<file path="src/rtl/jtframe_debug_probe.sv">
// On-screen debug probe: picks one of four game signals, condenses it per frame
// (live / peak / event count / sticky OR) and latches the result at vertical blank.
module jtframe_debug_probe (
  input  logic       clk,
  input  logic       rst,
  input  logic [7:0] debug_bus,
  input  logic       lvbl,
  input  logic       freeze,
  input  logic [7:0] probe0,
  input  logic [7:0] probe1,
  input  logic [7:0] probe2,
  input  logic [7:0] probe3,
  input  logic [3:0] trig,
  output logic [7:0] debug_view,
  output logic       view_upd
);

  typedef enum logic [1:0] {
    MODE_LIVE  = 2'd0,
    MODE_PEAK  = 2'd1,
    MODE_COUNT = 2'd2,
    MODE_OR    = 2'd3
  } mode_e;

  logic [1:0] sel_q,       sel_d;
  mode_e      mode_q,      mode_d;
  logic [3:0] cfg_prev_q,  cfg_prev_d;
  logic [7:0] sample_q,    sample_d;
  logic       trig_q,      trig_d;
  logic       trig_prev_q, trig_prev_d;
  logic       lvbl_q,      lvbl_d;
  logic [7:0] acc_q,       acc_d;
  logic [7:0] view_q,      view_d;
  logic       upd_q,       upd_d;

  logic       cfg_chg;
  logic       fb;
  logic       trig_edge;
  logic       load;
  logic [7:0] peak_v;
  logic [7:0] cnt_v;
  logic [7:0] or_v;
  logic [7:0] acc_run;
  logic [7:0] acc_fb;
  logic [7:0] load_val;

  // upper control bits are reserved for other overlay features
  logic unused_bus;
  assign unused_bus = ^debug_bus[7:4];

  always_comb begin
    sel_d      = debug_bus[1:0];
    mode_d     = mode_e'(debug_bus[3:2]);
    cfg_prev_d = {mode_q, sel_q};
    lvbl_d     = lvbl;

    sample_d = probe0;
    case (sel_q)
      2'd0: sample_d = probe0;
      2'd1: sample_d = probe1;
      2'd2: sample_d = probe2;
      2'd3: sample_d = probe3;
      default: sample_d = probe0;
    endcase
    trig_d = trig[sel_q];

    // first clk on which the registered selection differs from the one before
    cfg_chg   = {mode_q, sel_q} != cfg_prev_q;
    fb        = lvbl_q & ~lvbl;
    trig_edge = trig_q & ~trig_prev_q;
    load      = fb & ~freeze & ~cfg_chg;

    peak_v = (sample_q > acc_q) ? sample_q : acc_q;
    cnt_v  = (acc_q == 8'hFF) ? 8'hFF : acc_q + {7'd0, trig_edge};
    or_v   = acc_q | sample_q;

    acc_run  = 8'd0;
    acc_fb   = 8'd0;
    load_val = sample_q;
    case (mode_q)
      MODE_LIVE: begin
        acc_run  = 8'd0;
        acc_fb   = 8'd0;
        load_val = sample_q;
      end
      MODE_PEAK: begin
        acc_run  = peak_v;
        acc_fb   = sample_q;
        load_val = peak_v;
      end
      MODE_COUNT: begin
        acc_run  = cnt_v;
        acc_fb   = {7'd0, trig_edge};
        load_val = cnt_v;
      end
      MODE_OR: begin
        acc_run  = or_v;
        acc_fb   = or_v;
        load_val = or_v;
      end
      default: begin
        acc_run  = 8'd0;
        acc_fb   = 8'd0;
        load_val = sample_q;
      end
    endcase

    // reconfiguration wins over both a coincident frame boundary and freeze
    if (cfg_chg) begin
      acc_d       = 8'd0;
      view_d      = 8'd0;
      trig_prev_d = 1'b0;
    end else begin
      acc_d       = load ? acc_fb : acc_run;
      view_d      = load ? load_val : view_q;
      trig_prev_d = trig_q;
    end
    upd_d = load;
  end

  always_ff @(posedge clk or posedge rst) begin
    if (rst) begin
      sel_q       <= 2'd0;
      mode_q      <= MODE_LIVE;
      cfg_prev_q  <= 4'd0;
      sample_q    <= 8'd0;
      trig_q      <= 1'b0;
      trig_prev_q <= 1'b0;
      lvbl_q      <= 1'b0;
      acc_q       <= 8'd0;
      view_q      <= 8'd0;
      upd_q       <= 1'b0;
    end else begin
      sel_q       <= sel_d;
      mode_q      <= mode_d;
      cfg_prev_q  <= cfg_prev_d;
      sample_q    <= sample_d;
      trig_q      <= trig_d;
      trig_prev_q <= trig_prev_d;
      lvbl_q      <= lvbl_d;
      acc_q       <= acc_d;
      view_q      <= view_d;
      upd_q       <= upd_d;
    end
  end

  assign debug_view = view_q;
  assign view_upd   = upd_q;

endmodule

</file>
<file path="config.mk">
export PLATFORM = asap7
export DESIGN_NAME = jtframe_debug_probe
export DESIGN_NICKNAME = d
export VERILOG_FILES = /design/src/rtl/jtframe_debug_probe.sv
export SDC_FILE = /design/constraint.sdc
export NUM_CORES = 1
export LEC_CHECK = 0
export BUFFER_PORTS_ARGS = -buffer_cell BUFx2_ASAP7_75t_R
export CAP_MARGIN = 20
export CORE_AREA = 1 1 8 11.7
export CORNER = TC
export CTS_BUF_LIST = BUFx8_ASAP7_75t_R
export DETAILED_ROUTE_END_ITERATION = 10
export DIE_AREA = 0 0 9 12.7
export PLACE_DENSITY = 0.89
export SLEW_MARGIN = 20
export SYNTH_ARGS = -nofsm -noshare
export SYNTH_HDL_FRONTEND = slang
export SYNTH_SLANG_ARGS = --single-unit
</file>
<file path="constraint.sdc">
# times in ps, capacitances in fF
create_clock -name clk -period 405 [get_ports clk]
set_input_delay 121.5 -clock clk [delete_from_list [all_inputs] [get_ports clk]]
set_output_delay 121.5 -clock clk [all_outputs]
set_load 2 [all_outputs]
</file>
==> results of run 1 <==
logic make-up (layout without fill, tap and decap cells):
logic type	Yosys count	after routing	synth area share, %
AOI/OAI and AO/OA	109	109	32.09
xor gates and xnor gates	14	14	5.740
adders and majority gates	1	1	0.3354
buffers and inverters	51	98	7.827
DFF	36	36	34.89
other	1	36	0.1118
and+or+nand+nor	83	83	19.01
cell usage in the layout (no fill, tap or decap):
master | synthesis | layout
BUFx2 | 18 | 52
DFFASRHQNx1 | 36 | 36
TIEHIx1 | 1 | 36
AO21x1 | 30 | 30
OA21x2 | 29 | 29
INVx1 | 28 | 28
AND2x2 | 26 | 26
OA211x2 | 16 | 16
OAI21x1 | 14 | 14
XNOR2x2 | 13 | 13
OR3x1 | 12 | 12
OR2x2 | 12 | 12
BUFx3 | 3 | 10
NAND2x1 | 9 | 9
NOR2x1 | 8 | 8
AND3x1 | 8 | 8
OR4x1 | 5 | 5
BUFx8 | 0 | 5
AO22x1 | 4 | 4
AOI221x1 | 3 | 3
AO211x2 | 3 | 3
AOI211x1 | 3 | 3
AND4x1 | 2 | 2
AOI21x1 | 2 | 2
AO31x2 | 2 | 2
INVx4 | 0 | 2
NOR3x1 | 1 | 1
MAJx2 | 1 | 1
OA22x2 | 1 | 1
AO32x1 | 1 | 1
XOR2x2 | 1 | 1
OAI22x1 | 1 | 1
INVx5 | 0 | 1
layer usage:
metal	vias up	part of all wire, %	GRT usage [%]
M1	1141	-	-
M2	1524	31	14.32
M3	165	56	18.85
M4	18	9.7	3.616
M5	0	2.9	2.875
M6	0	0	0
M7	-	0	0
registers in the layout, summed over array words and instances (netlist names):
register	cells
cfg_prev_q	4
sample_q	8
acc_q	8
sel_q	2
trig_prev_q	1
lvbl_q	1
trig_q	1
view_upd	1
debug_view	8
mode_q	2
how the worst max path moves through the flow:
| stage | to | depth (start not counted) | startpoint | slack, ps |
|---|---|---|---|---|
| CTS | debug_view[7] | 7 | acc_q[2] | 43 |
| finish | debug_view[7] | 7 | acc_q[2] | 40 |
| detailed placement | debug_view[7] | 7 | acc_q[2] | 44 |
| global placement | debug_view[7] | 7 | acc_q[2] | 45 |
| global route | debug_view[7] | 7 | acc_q[2] | 33 |
| floorplan | debug_view[7] | 8 | acc_q[3] | 65 |
layout make-up:
| cell class | count | area [um2] |
|---|---|---|
| Timing Repair Buffer | 62 | 4.666 |
| Fill cell | 384 | 26.45 |
| Inverter | 28 | 1.225 |
| Clock inverter | 3 | 0.2770 |
| Sequential cell | 36 | 13.65 |
| Clock buffer | 5 | 0.8748 |
| Tap cell | 78 | 2.274 |
| Tie cell | 36 | 1.575 |
| Multi-Input combinational cell | 207 | 22.37 |
Yosys cell counts (2+ instances only):
cell,instances
AND2x2,26
AND3x1,8
AND4x1,2
AO211x2,3
AO21x1,30
AO22x1,4
AO31x2,2
AOI211x1,3
AOI21x1,2
AOI221x1,3
BUFx2,18
BUFx3,3
DFFASRHQNx1,36
INVx1,28
NAND2x1,9
NOR2x1,8
OA211x2,16
OA21x2,29
OAI21x1,14
OR2x2,12
OR3x1,12
OR4x1,5
XNOR2x2,13
report_power, final:
group	switching (mW)	leakage, nW	internal, mW
Combinational	0.0301	26.3	0.0352
Sequential	0.00767	5.80	0.0771
Clock	0.0411	1.53	0.0460
Total	0.0789	33.6	0.158
metrics by stage:
step                hold WS (ps)  utilization, %  worst slack, ps  area [um2]
global placement           63.53           62.37            45.04       45.75
floorplan                  59.30               -            64.83       40.65
CTS                        63.99           63.94            42.85       46.90
global route               67.70           63.94            33.20       46.90
finish                     63.11           63.94            40.49       46.90
detailed placement         63.52           62.37            43.53       45.75
==> flow_metrics.py, run 1 <==
metrics = {
    "status": {
        "status": "finished, final reports clean",
    },
    "grt": {
        "grt_pass1_wl_mm": 1.200,
        "track_usage_pct": 8.197,
        "grt_max_degree": 37,
        "grt_overflow_total": 0,
        "grt_pass1_vias": 2757,
    },
    "power_and_ir_drop": {
        "power_uw": 237.2,
        "powerDensity_nw_per_um2": 5056,
        "leakage_nw": 33.65,
        "ir_drop_mv": 1.946,
    },
    "synthesis": {
        "netlist_top_cells_area": "DFFASRHQNx1, OA21x2, AO21x1",
        "yosys_register_bits": 36,
        "async_flop_share_pct": 100.0,
        "synthFlopType": "DFFASRHQNx1",
        "syn_inst": 295,
        "ys_warn_count": 1,
        "synth_cell_types": 32,
        "synth.top_cell.area_share_pct": 34.89,
        "yosysTopAreaCell": "DFFASRHQNx1",
        "synth.avg_cell_area_um2": 0.1326,
        "synth.cell_area_um2": 39.12,
        "seq_area_frac_synth_pct": 34.89,
    },
    "cells_and_area": {
        "drive_gt1_share_pct": 46.15,
        "syn2layout_area_growth_pct": 19.90,
        "diodes": 0,
        "num-nets-final": 424,
        "fin_cells": 455,
    },
    "sta": {
        "finalHoldViolations": 0,
        "worstMarginPinSlew_ps": 125.6,
        "slew_viol_final": 0,
        "min_period_over_period_pct": 90.00,
        "skew_ps": 2.166,
        "tns_ps": 0,
        "setup_viol": 0,
        "min_period_ps": 364.5,
        "rsz0062_at_grt": "no",
        "slew-limit-headroom_pct": 60.76,
        "fmax_ghz": 2.743,
    },
    "setup_path": {
        "startpoint_type": "flip-flop",
        "critical_path.max_stage_delay_ps": 90,
        "crit_type": "reg -> reg",
        "r2r.worst_path.cells": 7,
        "arrival_ps": 393,
        "crit_chain": "OR4x1, OR4x1, OR2x2, OR3x1, OA211x2, OA211x2, AOI211x1",
        "rrSetupSlack_ps": 40,
        "cpLargestDelayFamily": "simple AND/OR/NAND/NOR gates",
        "crit_slowest_cell": "DFFASRHQNx1",
        "worstPathMaxFanout": 9,
        "worstPathRequired_ps": 433,
        "reg2reg_from": "acc_q[2]",
        "cp-end-kind": "flip-flop",
        "r2r-end": "debug_view[7]",
        "path_buf_inv": 0,
    },
    "cts": {
        "postCtsHoldBufs": 0,
        "htreeDepth": 2,
        "clk_pin_slew_ps": 16,
        "cts_tree": "built",
        "root_buffer": "BUFx8",
        "postCtsSetupBuffers": 0,
        "cts_resized": 0,
        "numCtsBuffers": 5,
        "clock-sinks": 36,
        "cts_max_path_buffers": 2,
        "clock_latency_ps": 48,
    },
    "floorplanning": {
        "dieArea_um2": 114.3,
        "design.core.area_um2": 73.35,
        "initial_utilization_pct": 53.33,
        "die_w_um": 9,
        "ios": 57,
        "die_y_um": 12.70,
        "core.rowCount": 39,
    },
    "worst_hold_path": {
        "whs_path_depth": 1,
        "hold-path-endpoint": "debug_view[7]",
        "hold_start": "debug_view[7]",
        "hold_class": "reg -> reg",
    },
    "detailed_routing": {
        "drc": 0,
        "dr.first_iter.drc_count": 65,
        "wl_m2_um": 220,
        "drtPass1Iterations": 4,
        "final_antenna_net_count": 0,
        "postRouteWirelength_um": 714,
        "wl_m4_um": 69,
        "wl_per_cell_um": 1.569,
        "vias": 2848,
        "vias_per_cell": 6.259,
        "m3WireLength_um": 403,
    },
    "placement": {
        "place.gp.congestion": 0.5325,
        "hpwl_um": 582.4,
        "portBuffers": 52,
        "dp_cells": 447,
    },
    "run": {
        "maxCapViolations": 0,
    },
}
Note: power is estimated with default switching activity, not from simulation.
==> run 2, diff against run 1 <==
CORE_AREA = 1 1 8.2 12   (was 1 1 8 11.7)
DIE_AREA = 0 0 9.2 13   (was 0 0 9 12.7)
PLACE_DENSITY = 0.88   (was 0.89)
RECOVER_POWER = 100   (was unset)
clock period = 320 ps   (was 405 ps; I/O delays follow)
==> flow_metrics.py, run 2 (synthesized netlist as in run 1, its figures left out) <==
metrics = {
    "detailed_routing": {
        "postRouteWirelength_um": 781,
        "wl_per_cell_um": 1.610,
        "vias": 2953,
        "vias_per_cell": 6.089,
        "drtPass1Iterations": 2,
        "dr.first_iter.drc_count": 38,
        "final_antenna_net_count": 0,
        "drc": 0,
    },
    "cts": {
        "root_buffer": "BUFx8",
        "numCtsBuffers": 5,
        "clk_pin_slew_ps": 15,
        "htreeDepth": 2,
        "postCtsHoldBufs": 0,
        "clock-sinks": 36,
        "cts_max_path_buffers": 2,
        "clock_latency_ps": 48,
        "cts_tree": "built",
    },
    "status": {
        "status": "finished, violations left",
        "violations": "negative setup slack",
    },
    "sta": {
        "slew_viol_final": 0,
        "finalHoldViolations": 0,
        "fmax_ghz": 3.026,
        "min_period_over_period_pct": 103.3,
        "skew_ps": 2.392,
        "rsz0062_at_grt": "yes",
        "worstMarginPinSlew_ps": 115.5,
        "setup_viol": 7,
        "min_period_ps": 330.5,
        "slew-limit-headroom_pct": 63.92,
        "layout_setup_ws_ps": -10.49,
    },
    "setup_path": {
        "crit_type": "reg -> reg",
        "startpoint_type": "flip-flop",
        "worstPathRequired_ps": 347,
        "cpLargestDelayFamily": "simple AND/OR/NAND/NOR gates",
        "worstPathMaxFanout": 3,
        "critical_path.max_stage_delay_ps": 74,
        "crit_chain": "OR4x1, OR4x1, OR2x2, OR3x1, OA211x2, OA211x2, AOI211x1",
        "crit_slowest_cell": "DFFASRHQNx1",
        "cp-end-kind": "flip-flop",
        "path_buf_inv": 0,
        "arrival_ps": 357,
    },
    "placement": {
        "post-place-ws_ps": -5.758,
        "place.gp.congestion": 0.5307,
        "portBuffers": 52,
        "hpwl_um": 636.4,
    },
    "floorplanning": {
        "die_y_um": 13,
        "ios": 57,
        "core.rowCount": 40,
        "initial_utilization_pct": 50.81,
        "die_w_um": 9.200,
        "dieArea_um2": 119.6,
        "design.core.area_um2": 76.98,
    },
    "power_and_ir_drop": {
        "powerDensity_nw_per_um2": 6446,
        "ir_drop_mv": 2.398,
        "leakage_nw": 38.67,
    },
    "cells_and_area": {
        "diodes": 0,
        "layout_commonest_cell": "BUFx2",
        "num-nets-final": 452,
        "syn2layout_area_growth_pct": 27.32,
        "utilization_pct": 64.70,
        "drive_gt1_share_pct": 50.12,
        "mostFrequentLayoutCells": "BUFx2, DFFASRHQNx1, TIEHIx1",
    },
    "grt": {
        "grt_pass1_wl_mm": 1.302,
        "grt_overflow_total": 0,
        "track_usage_pct": 8.459,
        "grt_pass1_vias": 2962,
        "grt_max_degree": 20,
    },
    "run": {
        "maxCapViolations": 0,
    },
    "worst_hold_path": {
        "hold_class": "in -> reg",
    },
}
-- run 2: worst paths after layout --
kind                                     from             to  slack [ps]  cells after the start
worst min-delay path             debug_bus[0]       sel_q[0]          49                      1
worst min register to register  debug_view[7]  debug_view[7]          64                      1
worst max register to register       acc_q[3]  debug_view[7]         -10                      7
max in group asynchronous                 rst  debug_view[7]         211                      3
worst max-delay path                 acc_q[3]  debug_view[7]         -10                      7
min in group asynchronous                 rst      mode_q[1]          81                      3
-- run 2: stage by stage --
stage               hold slack, ps  cell area, um2  power (mW)  std cells  TNS [ps]
global placement             63.45           48.08      0.1975        473    -3.195
floorplan                    59.30           40.77      0.1780        330    -14.85
global route                 46.69           49.81      0.3300        485    -71.75
CTS                          48.16           49.69      0.3216        483    -12.97
detailed placement           64.68           48.08      0.1994        473    -20.39
finish                       48.71           49.81      0.3211        485    -33.64
-- run 2: timing repair --
| action | 4_1_cts | 5_1_grt |
|---|---|---|
| gates resized for setup | 3 | 0 |
| pin swaps | 5 | 3 |
| setup endpoints to repair | 5 | 12 |
| setup buffers | 2 | 2 |
-- run 2: layout make-up --
class	count	area, um2
clock buffer	7	1.225
clock inverter	1	0.07290
fill	397	27.18
inverter	28	1.225
multi-input combinational	207	22.44
sequential	36	13.65
tap	80	2.333
tie	36	1.575
timing repair buffer	90	7.290
-- run 2: per-layer routing --
layer  up-vias  track usage, %  routed length [um]
M1        1197               -                   -
M2        1593           13.96                 232
M3         142           20.84                 456
M4          21           3.303                  70
M5           0           2.636                  21
M6           0               0                   0
M7           -               0                   0
-- run 2: power by group --
part,internal (mW),switching [mW]
registers,0.0976,0.00524
clock network,0.0751,0.0466
logic,0.0515,0.0449
==> run 3, diff against run 2 <==
CORE_AREA = 1.5 1.5 8.7 12.5   (was 1 1 8.2 12)
DIE_AREA = 0 0 10.2 14   (was 0 0 9.2 13)
==> flow_metrics.py, run 3 (synthesized netlist as in run 1, its figures left out) <==
metrics = {
    "placement": {
        "hpwl_um": 685.8,
        "place.gp.congestion": 0.5253,
        "dp_cells": 475,
        "portBuffers": 52,
        "post-place-ws_ps": -5.164,
    },
    "cells_and_area": {
        "mostFrequentLayoutCells": "BUFx2, DFFASRHQNx1, TIEHIx1",
        "num-nets-final": 456,
        "utilization_pct": 64.34,
        "multi_input_area_um2": 22.42,
        "fillers": 402,
        "layout_commonest_cell": "BUFx2",
        "diodes": 0,
        "syn2layout_area_growth_pct": 27.58,
        "regArea_um2": 13.65,
        "drive_gt1_share_pct": 50.37,
        "fin_cells": 489,
    },
    "cts": {
        "numCtsBuffers": 5,
        "cts_tree": "built",
        "clk_pin_slew_ps": 16,
        "clock_latency_ps": 48,
        "clock-sinks": 36,
        "htreeDepth": 2,
        "root_buffer": "BUFx8",
        "cts_max_path_buffers": 2,
        "postCtsHoldBufs": 0,
    },
    "sta": {
        "worstMarginPinSlew_ps": 117.6,
        "min_period_ps": 323.8,
        "rsz0062_at_grt": "yes",
        "slew_viol_final": 0,
        "setup_viol": 5,
        "layout_setup_ws_ps": -3.848,
        "whs_ps": 48.40,
        "skew_ps": 2.545,
        "finalHoldViolations": 0,
        "slew-limit-headroom_pct": 63.26,
        "min_period_over_period_pct": 101.2,
        "fmax_ghz": 3.088,
    },
    "detailed_routing": {
        "final_antenna_net_count": 0,
        "drc": 0,
        "wl_m2_um": 251,
        "postRouteWirelength_um": 820,
        "m3WireLength_um": 474,
        "vias": 3005,
        "dr.first_iter.drc_count": 60,
        "wl_per_cell_um": 1.677,
        "wl_m4_um": 73,
        "vias_per_cell": 6.145,
        "drtPass1Iterations": 4,
    },
    "run": {
        "maxCapViolations": 0,
    },
    "setup_path": {
        "arrival_ps": 355,
        "r2r.worst_path.cells": 9,
        "crit_chain": "BUFx3, XNOR2x2, OA211x2, OA21x2, OA21x2, BUFx6f, OAI21x1, AND3x1, OA211x2",
        "rrSetupSlack_ps": -4,
        "r2r-end": "acc_q[1]",
        "critical_path.max_stage_delay_ps": 60,
        "cp-end-kind": "flip-flop",
        "worstPathRequired_ps": 352,
        "startpoint_type": "flip-flop",
        "crit_slowest_cell": "DFFASRHQNx1",
        "crit_type": "reg -> reg",
        "reg2reg_from": "acc_q[3]",
        "worstPathMaxFanout": 8,
    },
    "grt": {
        "grt_pass1_wl_mm": 1.340,
        "track_usage_pct": 7.363,
        "grt_max_degree": 20,
        "grt_overflow_total": 0,
        "grt_pass1_vias": 2935,
    },
    "status": {
        "violations": "negative setup slack",
        "status": "finished, violations left",
    },
    "worst_hold_path": {
        "hold_class": "in -> reg",
        "hold-path-endpoint": "mode_q[1]",
        "hold_start": "debug_bus[3]",
        "whs_path_depth": 1,
    },
    "floorplanning": {
        "design.core.area_um2": 77.57,
        "die_w_um": 10.20,
        "core.rowCount": 40,
        "dieArea_um2": 142.8,
        "ios": 57,
        "initial_utilization_pct": 50.43,
        "die_y_um": 14,
    },
    "power_and_ir_drop": {
        "leakage_nw": 38.93,
        "ir_drop_mv": 2.417,
        "powerDensity_nw_per_um2": 6139,
    },
}
[run 3: worst max path at each step]
| stage | startpoint | end | slack, ps | cells after the start |
|---|---|---|---|---|
| 2_1_floorplan | acc_q[0] | debug_view[7] | -15 | 8 |
| 3_3_place_gp | acc_q[3] | acc_q[3] | -2 | 9 |
| 3_5_place_dp | acc_q[3] | acc_q[1] | -5 | 9 |
| 4_1_cts | acc_q[2] | acc_q[1] | -3 | 9 |
| 5_1_grt | acc_q[3] | acc_q[5] | -9 | 8 |
| 6_report | acc_q[3] | acc_q[1] | -4 | 9 |
[run 3: timing repair]
item,CTS,global route
gates cloned,0,0
setup buffers,2,4
setup endpoints to repair,9,16
pin swaps,10,7
gates resized for setup,3,1
[run 3: per-layer routing]
layer | share of wire [%] | global-route usage (%) | vias up
M3 | 58 | 17.51 | 158
M7 | 0 | 0 | -
M5 | 2.6 | 2.213 | 0
M6 | 0 | 0 | 0
M4 | 8.9 | 2.645 | 22
M2 | 31 | 13.00 | 1620
M1 | - | - | 1205
[run 3: where the power goes]
part	internal (mW)	leakage, nW	switching [mW]
Sequential	0.0976	5.80	0.00542
Clock	0.0567	1.42	0.0487
Combinational	0.0527	31.7	0.0453
Total	0.207	38.9	0.0994
[run 3: per-stage QoR]
stage | total power [mW] | cell area (um2) | setup TNS [ps]
after floorplan | 0.1780 | 40.77 | -14.85
after global placement | 0.1988 | 48.20 | -2.246
after detailed placement | 0.2009 | 48.20 | -17.61
after CTS | 0.3078 | 49.59 | -4.663
after global routing | 0.3179 | 49.91 | -75.38
final | 0.3064 | 49.91 | -10.04
[run 3: critical path, delay by kind of cell, from the launching register on]
family                    cells  cell delay [ps]
DFF                           1               60
AOI/OAI and AO/OA             5              134
and+or+nand+nor               1               29
xor gates and xnor gates      1               34
buffers and inverters         2               50
[run 3: final cells by class]
type                            instances  area share [%]
Tie cell                               36           3.155
Sequential cell                        36           27.34
Tap cell                               80           4.674
Inverter                               28           2.454
Clock buffer                            5           1.753
Multi-Input combinational cell        207           44.93
Timing Repair Buffer                   94           15.25
Clock inverter                          3          0.4382
